$ cat src/rtl/fnd_scan_display_if.sv
// Display-stage bus: time word, cursor and alert in from the timer;
// digit enables, segments and buzzer out to the board.
interface fnd_scan_display_if;
  logic [23:0] value;
  logic [1:0]  cursor_pos;
  logic        alert;
  logic [5:0]  an;
  logic [7:0]  seg;
  logic        buzzer;

  modport master (output value, cursor_pos, alert, input an, seg, buzzer);
  modport slave  (input value, cursor_pos, alert, output an, seg, buzzer);
endinterface

$ cat src/rtl/fnd_scan_display.sv
// Six-digit multiplexed seven-segment driver with cursor blink,
// alert flash and piezo tone; every output is registered.
module fnd_scan_display #(
  parameter int CLOCK_FREQ = 100_000_000,
  parameter int SCAN_HZ    = 6000,
  parameter int BLINK_HZ   = 2,
  parameter int TONE_HZ    = 2000,
  parameter int ALERT_SEC  = 3
) (
  input  logic              clk,
  input  logic              reset,
  fnd_scan_display_if.slave bus
);
  localparam int SLOT_LEN   = CLOCK_FREQ / SCAN_HZ;
  localparam int BLINK_HALF = CLOCK_FREQ / (2 * BLINK_HZ);
  localparam int TONE_HALF  = CLOCK_FREQ / (2 * TONE_HZ);
  localparam int ALERT_LEN  = ALERT_SEC * CLOCK_FREQ;
  localparam int SLOT_W     = (SLOT_LEN > 1) ? $clog2(SLOT_LEN) : 1;
  localparam int BLINK_W    = (BLINK_HALF > 1) ? $clog2(BLINK_HALF) : 1;
  localparam int TONE_W     = (TONE_HALF > 1) ? $clog2(TONE_HALF) : 1;
  localparam int ALERT_W    = $clog2(ALERT_LEN + 1);

  localparam logic [SLOT_W-1:0]  SLOT_LAST  = SLOT_W'(SLOT_LEN - 1);
  localparam logic [BLINK_W-1:0] BLINK_LAST = BLINK_W'(BLINK_HALF - 1);
  localparam logic [TONE_W-1:0]  TONE_LAST  = TONE_W'(TONE_HALF - 1);
  localparam logic [ALERT_W-1:0] ALERT_LOAD = ALERT_W'(ALERT_LEN);

  logic [SLOT_W-1:0]  slot_cnt;
  logic [2:0]         digit_idx;
  logic [23:0]        snap;
  logic [BLINK_W-1:0] blink_cnt;
  logic               blink_on;
  logic [TONE_W-1:0]  tone_cnt;
  logic [ALERT_W-1:0] alert_cnt;
  logic [5:0]         an_q;
  logic [7:0]         seg_q;
  logic               buzzer_q;

  logic               frame_start;
  logic [23:0]        cur_word;
  logic [3:0]         nibble;
  logic [1:0]         pair;
  logic [6:0]         glyph;
  logic               dp_n;
  logic               blank;

  always_ff @(posedge clk or posedge reset) begin
    if (reset) begin
      slot_cnt  <= '0;
      digit_idx <= '0;
    end else if (slot_cnt == SLOT_LAST) begin
      slot_cnt  <= '0;
      digit_idx <= (digit_idx == 3'd5) ? 3'd0 : digit_idx + 3'd1;
    end else begin
      slot_cnt <= slot_cnt + 1'b1;
    end
  end

  // The first slot of a frame shows the live word and latches it, so the
  // remaining five digits come from the same time word.
  always_ff @(posedge clk or posedge reset) begin
    if (reset)
      snap <= '0;
    else if (frame_start)
      snap <= bus.value;
  end

  always_ff @(posedge clk or posedge reset) begin
    if (reset) begin
      blink_cnt <= '0;
      blink_on  <= 1'b1;
    end else if (blink_cnt == BLINK_LAST) begin
      blink_cnt <= '0;
      blink_on  <= ~blink_on;
    end else begin
      blink_cnt <= blink_cnt + 1'b1;
    end
  end

  // A retrigger restarts both the duration and the tone phase.
  always_ff @(posedge clk or posedge reset) begin
    if (reset) begin
      alert_cnt <= '0;
      tone_cnt  <= '0;
      buzzer_q  <= 1'b0;
    end else if (bus.alert) begin
      alert_cnt <= ALERT_LOAD;
      tone_cnt  <= '0;
      buzzer_q  <= 1'b1;
    end else if (alert_cnt != '0) begin
      alert_cnt <= alert_cnt - 1'b1;
      if (tone_cnt == TONE_LAST) begin
        tone_cnt <= '0;
        buzzer_q <= ~buzzer_q;
      end else begin
        tone_cnt <= tone_cnt + 1'b1;
      end
    end else begin
      buzzer_q <= 1'b0;
    end
  end

  always_comb begin
    frame_start = (digit_idx == 3'd0) && (slot_cnt == '0);
    cur_word    = frame_start ? bus.value : snap;
    nibble      = 4'hF;
    pair        = 2'd0;
    case (digit_idx)
      3'd0:    begin nibble = cur_word[3:0];   pair = 2'd1; end
      3'd1:    begin nibble = cur_word[7:4];   pair = 2'd1; end
      3'd2:    begin nibble = cur_word[11:8];  pair = 2'd2; end
      3'd3:    begin nibble = cur_word[15:12]; pair = 2'd2; end
      3'd4:    begin nibble = cur_word[19:16]; pair = 2'd3; end
      3'd5:    begin nibble = cur_word[23:20]; pair = 2'd3; end
      default: begin nibble = 4'hF;            pair = 2'd0; end
    endcase
    case (nibble)
      4'd0:    glyph = 7'h40;
      4'd1:    glyph = 7'h79;
      4'd2:    glyph = 7'h24;
      4'd3:    glyph = 7'h30;
      4'd4:    glyph = 7'h19;
      4'd5:    glyph = 7'h12;
      4'd6:    glyph = 7'h02;
      4'd7:    glyph = 7'h78;
      4'd8:    glyph = 7'h00;
      4'd9:    glyph = 7'h10;
      default: glyph = 7'h7F;
    endcase
    // dp on digits 1 and 3 stands in for the hh:mm:ss colons.
    dp_n  = !((digit_idx == 3'd1) || (digit_idx == 3'd3));
    blank = !blink_on && ((alert_cnt != '0) ||
            ((bus.cursor_pos != 2'd0) && (bus.cursor_pos == pair)));
  end

  always_ff @(posedge clk or posedge reset) begin
    if (reset) begin
      an_q  <= 6'h3F;
      seg_q <= 8'hFF;
    end else begin
      an_q  <= ~(6'b000001 << digit_idx);
      seg_q <= blank ? 8'hFF : {dp_n, glyph};
    end
  end

  assign bus.an     = an_q;
  assign bus.seg    = seg_q;
  assign bus.buzzer = buzzer_q;
endmodule

$ cat src/flat_wrapper.sv
// flat-port wrapper written by rule: the top's interface ports become plain ports
module fnd_scan_display_flat 
#(
  parameter int CLOCK_FREQ = 100_000_000,
  parameter int SCAN_HZ    = 6000,
  parameter int BLINK_HZ   = 2,
  parameter int TONE_HZ    = 2000,
  parameter int ALERT_SEC  = 3
)
  (clk, reset, bus_value, bus_cursor_pos, bus_alert, bus_an, bus_seg, bus_buzzer);
  fnd_scan_display_if bus_i ();
  input  logic clk;
  input  logic reset;
  input wire logic [$bits(bus_i.value)-1:0] bus_value;
  input wire logic [$bits(bus_i.cursor_pos)-1:0] bus_cursor_pos;
  input wire logic [$bits(bus_i.alert)-1:0] bus_alert;
  output wire logic [$bits(bus_i.an)-1:0] bus_an;
  output wire logic [$bits(bus_i.seg)-1:0] bus_seg;
  output wire logic [$bits(bus_i.buzzer)-1:0] bus_buzzer;
  assign bus_i.value = bus_value;
  assign bus_i.cursor_pos = bus_cursor_pos;
  assign bus_i.alert = bus_alert;
  assign bus_an = bus_i.an;
  assign bus_seg = bus_i.seg;
  assign bus_buzzer = bus_i.buzzer;
  fnd_scan_display #(.CLOCK_FREQ(CLOCK_FREQ), .SCAN_HZ(SCAN_HZ), .BLINK_HZ(BLINK_HZ), .TONE_HZ(TONE_HZ), .ALERT_SEC(ALERT_SEC)) u_core (.clk(clk), .reset(reset), .bus(bus_i));
endmodule
$ cat config.mk
export PLATFORM = ihp-sg13g2
export DESIGN_NAME = fnd_scan_display_flat
export DESIGN_NICKNAME = d
export VERILOG_FILES = /design/src/rtl/fnd_scan_display_if.sv /design/src/rtl/fnd_scan_display.sv /design/src/flat_wrapper.sv
export SDC_FILE = /design/constraint.sdc
export NUM_CORES = 1
export LEC_CHECK = 0
export BUFFER_PORTS_ARGS = -buffer_cell sg13g2_buf_2
export CAP_MARGIN = 20
export CORE_ASPECT_RATIO = 0.75
export CORE_MARGIN = 22
export CORE_UTILIZATION = 45
export CTS_BUF_LIST = sg13g2_buf_4 sg13g2_buf_8
export CTS_CLUSTER_SIZE = 4
export DETAILED_ROUTE_END_ITERATION = 7
export PLACE_DENSITY_LB_ADDON = 0.08
export SYNTH_ARGS = -nofsm -noshare
export SYNTH_HDL_FRONTEND = slang
export SYNTH_SLANG_ARGS = --single-unit
$ cat constraint.sdc
create_clock -name clk -period 3.8 [get_ports clk]
set_input_delay 0.38 -clock clk [delete_from_list [all_inputs] [get_ports clk]]
set_output_delay 0.38 -clock clk [all_outputs]
set_load 0.05 [all_outputs]
==> results of run 1 <==
metal layers:
| layer | up-vias | GRT usage | part of all wire |
|---|---|---|---|
| Metal1 | 2332 | - | - |
| Metal2 | 1915 | 0.142 | 0.53 |
| Metal5 | - | 0 | 0 |
| Metal3 | 32 | 0.0994 | 0.47 |
| Metal4 | 0 | 0 | 0.0071 |
cell families after synthesis:
logic type	Yosys count	synth area share
flip-flops	127	0.562
buffers and inverters	69	0.0455
AND/OR/NAND/NOR	254	0.210
XOR/XNOR	63	0.0825
AO/OA/AOI/OAI	72	0.0640
multiplexers	22	0.0360
final timing paths:
kind / from / to / slack, ps / cells after the start
worst max-delay path: u_core.slot_cnt[11] / u_core.bus.seg[0] / 1740 / 8
worst min-delay path: bus_value[20] / u_core.snap[20] / 240 / 3
worst max register to register: u_core.slot_cnt[11] / u_core.bus.seg[0] / 1740 / 8
worst min register to register: u_core.blink_cnt[3] / u_core.blink_cnt[3] / 270 / 1
max in group asynchronous: reset / u_core.alert_cnt[14] / 2370 / 6
min in group asynchronous: reset / u_core.bus.seg[4] / 390 / 2
critical path: cells and delay by family (launching register included):
family             cells  cell delay [ps]
muxes                  1              240
DFF                    1              230
and+or+nand+nor        4             1010
AOI/OAI and AO/OA      3              450
through the flow:
stage | instances | power, uW | util | setup WS, ps | hold WS (ps)
floorplan | 607 | 1940 | - | 1040 | 254
global placement | 653 | 1970 | 0.477 | 1870 | 271
detailed placement | 653 | 1970 | 0.477 | 1760 | 277
CTS | 703 | 3340 | 0.526 | 1750 | 224
global route | 703 | 3420 | 0.526 | 1530 | 215
finish | 703 | 3320 | 0.526 | 1740 | 243
registers in the layout, summed over array words and instances (netlist names):
name / flops
u_core.bus.seg: 8
u_core.digit_idx: 3
u_core.bus.buzzer: 1
u_core.slot_cnt: 15
u_core.bus.an: 6
u_core.alert_cnt: 29
u_core.snap: 24
u_core.tone_cnt: 15
u_core.blink_on: 1
u_core.blink_cnt: 25
report_power, final:
part	switching (uW)	internal [uW]
combinational	68.9	48.6
sequential	15.8	1820
clock	426	941
total	511	2810
cells in the final DEF (no fill, tap or decap), types with 2 or more instances in the layout:
cell,count
or2_1,6
buf_1,34
nand4_1,8
o21ai_1,31
nor3_2,2
nor3_1,23
or4_1,2
and4_1,8
buf_2,43
a221oi_1,2
or3_1,4
inv_1,38
xnor2_1,35
nand3_1,26
nand2_2,2
nor4_1,10
a21oi_2,2
dfrbpq_1,127
xor2_1,28
and3_1,8
nand2b_1,13
nor4_2,5
nand3b_1,4
nor2b_1,8
mux2_1,22
a21o_1,7
buf_8,49
nor2_1,72
a22oi_1,5
a21oi_1,25
nand2_1,44
and2_1,6
synth_stat cells, drive strengths merged:
master	instances
xnor2	35
xor2	28
or4	2
nand3b	4
and4	8
a22oi	5
a21oi	27
nor4	15
nand2	46
a221oi	2
a21o	7
nand4	8
nand3	26
buf	31
o21ai	31
and3	8
or2	7
nor2	73
inv	38
dfrbpq	127
or3	4
nor2b	8
nand2b	14
mux2	22
and2	6
nor3	25
area by class of cell:
class | instances | area (um^2) | share of cell area
clock buffer | 49 | 1160 | 0.0919
clock inverter | 1 | 5.44 | 0.000433
inverter | 38 | 209 | 0.0166
multi-input combinational | 411 | 4350 | 0.346
sequential | 127 | 6220 | 0.495
timing repair buffer | 77 | 637 | 0.0506
==> results.json, run 1 <==
{
  "overflow": 0,
  "violations": "fanout limit",
  "grtUsageTotal": 0.0591,
  "crit_type": "reg -> reg",
  "netlist_area_um2": 11100,
  "rsz0062_at_grt": "false",
  "place_area_um2": 11400,
  "wl_metal3_um": 8060,
  "crit_path_top_delay_cell": "nor2_1",
  "die_w_um": 225,
  "drc": 0,
  "cts_resized": 0,
  "cts_tree": "done",
  "cp_cell_sequence": "nor4_2 > nand4_1 > nor2_1 > mux2_1 > a22oi_1 > nand2_1 > a21o_1 > a21oi_1",
  "antenna_found_initial": 0,
  "fin_crit_ps": 2060,
  "postSynthAreaPerCell_um2": 18.3,
  "p_per_area_nw_per_um2": 264,
  "endpoint_kind": "flop",
  "die_area_um2": 40500,
  "peakVddDrop_mv": 3.43,
  "slew_viol_final": 0,
  "fin_crit_sh": 0.541,
  "max_freq_mhz": 486,
  "crit_required_ps": 3970,
  "drv_fanout": 1,
  "synth_cells": 607,
  "initial_core_util": 0.463,
  "synthesis.nets": 636,
  "fp-row-count": 35,
  "netlist.area_leader.share": 0.562,
  "ys_seq_elements": 127,
  "path_max_fanout": 7,
  "firstDrtPassIters": 4,
  "nWellTaps": 0,
  "maxCapViolations": 0,
  "ys_types": 37,
  "wl_metal4_um": 122,
  "max_stage_delay_ps": 400,
  "synth_area_leader_cell": "dfrbpq_1",
  "grt_pass1_vias": 4584,
  "core_area_um2": 23900,
  "status": "finished, violations left",
  "fillers": 1291,
  "via_count": 4279,
  "synth_area_leaders": "dfrbpq_1 56%, nor2_1 4.7%, xnor2_1 4.6%",
  "cts_made_buffers": 49,
  "nNetsFinal": 733,
  "final-hold-violation-count": 0,
  "fin_worst_skew_ps": 7.57,
  "cts.clk_slew.worst_paths_ps": 20,
  "crit_arrival_ps": 2230,
  "grt_pass1_wl_um": 28100,
  "viasPerCell": 6.09,
  "p_leak_uw": 0.789,
  "hpwl_um": 12700,
  "cts_root_buffer": "buf_8",
  "seq_area_frac_synth": 0.562,
  "htreeDepth": 5,
  "ioPinCount": 44,
  "finalInstanceArea_um2": 12600,
  "setup_viol": 0,
  "startpoint_type": "flop",
  "finalSetupTns_ps": 0,
  "routabilityCongestion": 0.511,
  "slew_headroom": 0.801,
  "clock_latency_ps": 300,
  "hp-class": "in -> reg",
  "worst_slew_pin_slew_ps": 499,
  "wl_metal2_um": 9050,
  "drt_iter0_drc": 152,
  "numPortBuffers": 43,
  "routed_wl_um": 17200,
  "hold_buffers": 0,
  "clock_sinks": 127,
  "ys_warn_count": 1,
  "antenna_cells": 0,
  "syn2layout_area_growth_pct": 13.6,
  "grt_start_max_net_pins": 17,
  "drt.antenna.violating_nets": 0,
  "clk_path_buf_depth": 3,
  "cts_setup_buffers": 0,
  "die_h_um": 180,
  "drive_gt1_frac": 0.152,
  "drt-wirelength-per-cell_um": 24.5
}
Note: power is estimated with default switching activity, not from simulation.
==> run 2, diff against run 1 <==
--- a/config.mk
+++ b/config.mk
@@ -5,6 +5,7 @@
 export SDC_FILE = /design/constraint.sdc
 export NUM_CORES = 1
 export LEC_CHECK = 0
+export ABC_AREA = 1
 export BUFFER_PORTS_ARGS = -buffer_cell sg13g2_buf_2
 export CAP_MARGIN = 20
 export CORE_ASPECT_RATIO = 0.75
==> constraint.sdc (replaced) <==
create_clock -name clk -period 2 [get_ports clk]
set_input_delay 0.2 -clock clk [delete_from_list [all_inputs] [get_ports clk]]
set_output_delay 0.2 -clock clk [all_outputs]
set_load 0.05 [all_outputs]
==> run 2 against run 1 <==
Net effect: the flow still finishes with violations (fanout limit); clock skew shrank 0.73 ps; sequential share of layout area shrank 2.3 points; non-clock buffer count is 29 higher; sequential cell count unchanged; utilization increased by 0.66 points; clock power is 92% higher; global-route usage up 0.43 points; combinational power increased by 97%; fmax increased by 14%; critical path type unchanged; critical endpoint is now u_core.bus.seg[3]; largest cell class unchanged; highest routed layer is now Metal5.
==> results.json, run 2 <==
{
  "synth_cells": 724,
  "post-synth-top-count-cell": "dfrbpq_1",
  "drive_gt1_frac": 0.145,
  "crit_arrival_ps": 1980,
  "grtUsageTotal": 0.0633,
  "nWellTaps": 0,
  "grt_pass1_wl_um": 31200,
  "postSynthAreaPerCell_um2": 15.6,
  "numPortBuffers": 43,
  "ys.flop_type": "dfrbpq_1",
  "die_area_um2": 41000,
  "slew_headroom": 0.841,
  "violations": "fanout limit",
  "endpoint_kind": "flop",
  "hpwl_um": 14500,
  "rrSetupSlack_ps": 190,
  "firstDrtPassIters": 4,
  "reg_top3": "u_core.alert_cnt: 29 flops, u_core.blink_cnt: 25 flops, u_core.snap: 24 flops",
  "routabilityCongestion": 0.482,
  "synth_area_leader_cell": "dfrbpq_1",
  "drt.antenna.violating_nets": 0,
  "slew_viol_final": 0,
  "grt_start_max_net_pins": 17,
  "cts_made_buffers": 49,
  "fin_util": 0.532,
  "synthMuxAreaShare": 0,
  "r2r_cells": 13,
  "viasPerCell": 5.82,
  "htreeDepth": 5,
  "drt_iter0_drc": 163,
  "p_per_area_nw_per_um2": 480,
  "die_h_um": 181,
  "synth_area_leaders": "dfrbpq_1 55%, nand2_1 6.8%, inv_1 5.7%",
  "cts_tree": "done",
  "yosys.area_share.simple": 0.280,
  "layout.cells.non_filler": 863,
  "totalPowerFinal_uw": 6340,
  "die_w_um": 227,
  "ys_warn_count": 1,
  "peakVddDrop_mv": 9.26,
  "netlist_area_um2": 11300,
  "max_freq_mhz": 553,
  "largest-register": "u_core.alert_cnt",
  "startpoint_type": "flop",
  "antenna_cells": 0,
  "clk_path_buf_depth": 3,
  "syn2layout_area_growth_pct": 17.3,
  "finalWorstSetupSlack_ps": 191,
  "drv_fanout": 1,
  "worst_slew_pin_slew_ps": 399,
  "place_ws_ps": 72.1,
  "cts_root_buffer": "buf_8",
  "core_area_um2": 24800,
  "hold_path_depth": 3,
  "synth_xor_area_frac": 0.0413,
  "largest_register_ffs": 29,
  "fp-row-count": 36,
  "synth_comb_area_leader": "simple AND/OR/NAND/NOR gates",
  "final_common_cell": "dfrbpq_1",
  "overflow": 0,
  "setup_viol": 0,
  "initial_core_util": 0.454,
  "seq_area_frac_synth": 0.553,
  "antenna_found_initial": 0,
  "fin_crit_sh": 0.904,
  "fillers": 1404,
  "fin_worst_skew_ps": 6.84,
  "grt_pass1_vias": 5211,
  "netlist.area_leader.share": 0.553,
  "ys_top_cells_by_count": "127 x dfrbpq_1, 117 x inv_1, 106 x nand2_1",
  "maxCapViolations": 0,
  "final-hold-violation-count": 0,
  "clock_latency_ps": 300,
  "nNetsFinal": 893,
  "clock_sinks": 127,
  "ys_types": 27,
  "synth-compound-area-share": 0.0553,
  "ioPinCount": 44,
  "fin_crit_ps": 1810,
  "status": "finished, violations left",
  "cts.clk_slew.worst_paths_ps": 20,
  "p_leak_uw": 0.802,
  "via_count": 5020,
  "drt-wirelength-per-cell_um": 22.1,
  "drc": 0,
  "ys_seq_elements": 127,
  "dpl.cell_count": 808,
  "synthesis.nets": 753,
  "crit_required_ps": 2170,
  "path_max_fanout": 8,
  "hold_buffers": 0,
  "hp-class": "in -> reg",
  "routed_wl_um": 19100,
  "final_cell_mix": "127 x dfrbpq_1, 117 x inv_1, 105 x nand2_1, 59 x nor2_1, 54 x nand3_1",
  "crit_type": "reg -> reg"
}
==> run 2: changes by cell type after synthesis, moves of 8 or more <==
cell	delta
inv_1	+80
nand2_1	+62
nand3_1	+28
mux2_1	-22
xor2_1	-19
nand2b_1	+17
xnor2_1	-12
buf_1	-11
nand3b_1	+11
nor3_1	+11
and2_1	+8
and4_1	-8
nor2_1	-8
==> run 2: cell families (layout without fill, tap and decap cells) <==
kind of cell / after synthesis / in the layout
and+or+nand+nor: 364 / 364
buffers and inverters: 134 / 273
DFF: 127 / 127
AOI/OAI and AO/OA: 67 / 67
xor gates and xnor gates: 32 / 32
==> run 2: path summary, 6_finish.rpt <==
check | start | to
worst max-delay path | u_core.digit_idx[0] | u_core.bus.seg[3]
worst min-delay path | bus_value[3] | u_core.snap[3]
worst max register to register | u_core.digit_idx[0] | u_core.bus.seg[3]
worst min register to register | u_core.blink_on | u_core.blink_on
max in group asynchronous | reset | u_core.snap[18]
min in group asynchronous | reset | u_core.blink_cnt[23]
==> run 2: report_power, final <==
group          internal (uW)  switching, uW
combinational           89.5            142
sequential              3460           24.6
clock                   1790            840
==> run 2: repair_timing <==
item	CTS	global route
gates resized for setup	0	14
setup buffers	0	5
endpoints found under the setup margin	0	45
==> run 2: metrics by stage <==
| stage | cell area (um^2) | hold slack (ps) | TNS [ps] |
|---|---|---|---|
| 2_1_floorplan | 11300 | 248 | 0 |
| 3_3_place_gp | 11900 | 267 | 0 |
| 3_5_place_dp | 11900 | 268 | 0 |
| 4_1_cts | 13100 | 91.4 | 0 |
| 5_1_grt | 13200 | 87.3 | -36.4 |
| 6_report | 13200 | 106 | 0 |
==> run 2: layout make-up <==
| class | instances | area (um^2) | share of cell area |
|---|---|---|---|
| clock buffer | 49 | 1160 | 0.0875 |
| clock inverter | 1 | 5.44 | 0.000412 |
| inverter | 117 | 639 | 0.0484 |
| sequential | 127 | 6220 | 0.471 |
| timing repair buffer | 106 | 918 | 0.0695 |
| multi-input combinational | 463 | 4270 | 0.323 |
==> run 2: layer usage <==
metal,wire (um),GRT usage,vias to the layer above,part of all wire
Metal1,-,-,2680,-
Metal2,9730,0.145,2290,0.51
Metal3,9190,0.112,46,0.48
Metal4,169,0,4,0.0088
Metal5,9,0,-,0.00047
==> run 2: worst max-delay path, cell delays in order (launching register included) <==
cell,delay (ps)
dfrbpq_1,230
nor3_2,140
nand3_1,120
nor2_2,150
buf_8,130
buf_1,120
nand3b_1,140
nand3_1,90
nand3_1,110
nor2_2,80
buf_1,110
nand2_1,90
nand3_1,70
nor2b_1,100
==> run 3, diff against run 2 <==
--- a/config.mk
+++ b/config.mk
@@ -5,7 +5,6 @@
 export SDC_FILE = /design/constraint.sdc
 export NUM_CORES = 1
 export LEC_CHECK = 0
-export ABC_AREA = 1
 export BUFFER_PORTS_ARGS = -buffer_cell sg13g2_buf_2
 export CAP_MARGIN = 20
 export CORE_ASPECT_RATIO = 0.75
==> constraint.sdc (replaced) <==
create_clock -name clk -period 2.3 [get_ports clk]
set_input_delay 0.23 -clock clk [delete_from_list [all_inputs] [get_ports clk]]
set_output_delay 0.23 -clock clk [all_outputs]
set_load 0.05 [all_outputs]
==> run 3 against run 2 <==
Net effect: the run still ends with fanout limit unresolved; first-iteration DRC count fell by 13%; power down 13%; worst setup slack gained 200 ps; via count decreased by 15%; non-clock buffer count fell by 24; final cell count fell by 18%; largest cell class unchanged; clock skew is 1.5 ps lower; clock-buffer cell count stayed put; sequential power decreased by 13%; utilization shrank 0.49 points; die area decreased by 1.3%.
==> results.json, run 3 (same netlist as run 1, synthesis figures left out) <==
{
  "status": "finished, violations left",
  "violations": "fanout limit",
  "grt_pass1_vias": 4620,
  "grt_start_max_net_pins": 17,
  "cp_cell_sequence": "nor4_2 > and4_1 > mux2_1 > a22oi_1 > and4_1 > nand3_1 > or2_2 > and3_1",
  "hpwl_um": 12700,
  "hold_path_depth": 2,
  "grtUsageTotal": 0.0596,
  "fp-row-count": 35,
  "clock_latency_ps": 300,
  "die_area_um2": 40500,
  "largest-register": "u_core.alert_cnt",
  "largest_register_ffs": 29,
  "cts_resized": 0,
  "fin_crit_sh": 0.831,
  "finalInstanceArea_um2": 12600,
  "drv_fanout": 1,
  "clk_path_buf_depth": 3,
  "r2r_cells": 8,
  "slew_viol_final": 0,
  "max_stage_delay_ps": 280,
  "crit_arrival_ps": 2090,
  "grt.busiest_layer": "Metal2",
  "antenna_found_initial": 0,
  "hp-start": "bus_alert",
  "use_metal3": 0.0990,
  "final_cell_mix": "127 x dfrbpq_1, 72 x nor2_1, 49 x buf_8, 44 x nand2_1, 44 x buf_2",
  "final_common_cell": "dfrbpq_1",
  "overflow": 0,
  "drive_gt1_frac": 0.154,
  "grt_pass1_wl_um": 28400,
  "rsz0062_at_grt": "false",
  "cts_made_buffers": 49,
  "endpoint_kind": "flop",
  "drc": 0,
  "clock_sinks": 127,
  "cts_setup_buffers": 0,
  "critPathTopFamily": "simple AND/OR/NAND/NOR gates",
  "reg2reg_to": "u_core.bus.seg[6]",
  "crit_required_ps": 2480,
  "holdPathEnd": "u_core.alert_cnt[25]",
  "fin_crit_ps": 1910,
  "cts.clk_slew.worst_paths_ps": 20,
  "fillers": 1350,
  "drt-wirelength-per-cell_um": 24.5,
  "drt.antenna.violating_nets": 0,
  "r2r_start": "u_core.slot_cnt[12]",
  "rrSetupSlack_ps": 390,
  "critical_path_buf_inv_count": 0,
  "totalPowerFinal_uw": 5500,
  "grt_util_metal2": 0.145,
  "path_max_fanout": 8,
  "cts_root_buffer": "buf_8",
  "firstDrtPassIters": 4,
  "path_common_cell": "and4_1",
  "nWellTaps": 0,
  "routed_wl_um": 17300,
  "peakVddDrop_mv": 7.76,
  "p_leak_uw": 0.774,
  "die_h_um": 180,
  "ioPinCount": 44,
  "antenna_cells": 0,
  "hold_buffers": 0,
  "cts_tree": "done",
  "crit_cells": 8,
  "place_area_um2": 11500,
  "setup_viol": 0,
  "hp-class": "in -> reg",
  "routabilityCongestion": 0.509,
  "htreeDepth": 5,
  "viasPerCell": 6.06,
  "fin_worst_skew_ps": 5.38,
  "nNetsFinal": 738,
  "grtUsagemetal4": 0,
  "crit_type": "reg -> reg",
  "via_count": 4288,
  "slew_headroom": 0.861,
  "worst_slew_pin_slew_ps": 349,
  "crit_path_top_delay_cell": "and4_1",
  "drt_iter0_drc": 141,
  "reg_top3": "u_core.alert_cnt: 29 flops, u_core.blink_cnt: 25 flops, u_core.snap: 24 flops",
  "p_per_area_nw_per_um2": 436,
  "initial_core_util": 0.463,
  "maxCapViolations": 0,
  "startpoint_type": "flop",
  "core_area_um2": 23900,
  "numPortBuffers": 43,
  "syn2layout_area_growth_pct": 13.9,
  "final-hold-violation-count": 0,
  "die_w_um": 225,
  "finalSetupTns_ps": 0,
  "max_freq_mhz": 523
}
run 3: worst max-delay path by stage:
stage	start	to	slack [ps]
floorplan	u_core.slot_cnt[6]	u_core.bus.seg[6]	690
finish	u_core.slot_cnt[12]	u_core.bus.seg[6]	390
global route	u_core.slot_cnt[6]	u_core.bus.seg[3]	270
CTS	u_core.slot_cnt[12]	u_core.bus.seg[6]	400
global placement	u_core.slot_cnt[12]	u_core.bus.seg[6]	470
detailed placement	u_core.slot_cnt[12]	u_core.bus.seg[6]	400
run 3: through the flow:
stage,cells,util,hold slack [ps],setup WS [ps]
after CTS,708,0.527,71.5,397
final,708,0.527,86.1,389
after floorplan,607,-,254,688
after detailed placement,658,0.479,267,404
after global placement,658,0.479,269,473
after global routing,708,0.527,74.0,267
run 3: final cells by class:
cell class                      instances  area [um^2]  share of cell area
Sequential cell                       127         6220               0.493
Multi-Input combinational cell        411         4350               0.345
Clock buffer                           49         1160              0.0916
Timing Repair Buffer                   82          675              0.0535
Inverter                               38          210              0.0167
Clock inverter                          1         5.44            0.000431
run 3: worst reg2reg max path, stage delays in order (launching register included):
cell and delay [ps]:
dfrbpq_1 200, nor4_2 220, and4_1 240, mux2_1 180, a22oi_1 110, and4_1 280
nand3_1 270, or2_2 200, and3_1 80
run 3: power breakdown:
part	switching, uW	internal (uW)	total, uW
clock network	711	1550	2270
logic	115	81.3	197
registers	26.4	3010	3030
total	852	4640	5500
run 3: per-layer routing:
metal   wire length, um  vias up  part of all wire
Metal1                -     2334                 -
Metal2             9130     1904              0.53
Metal3             7970       50              0.46
Metal4              250        0             0.014
Metal5                0        -                 0
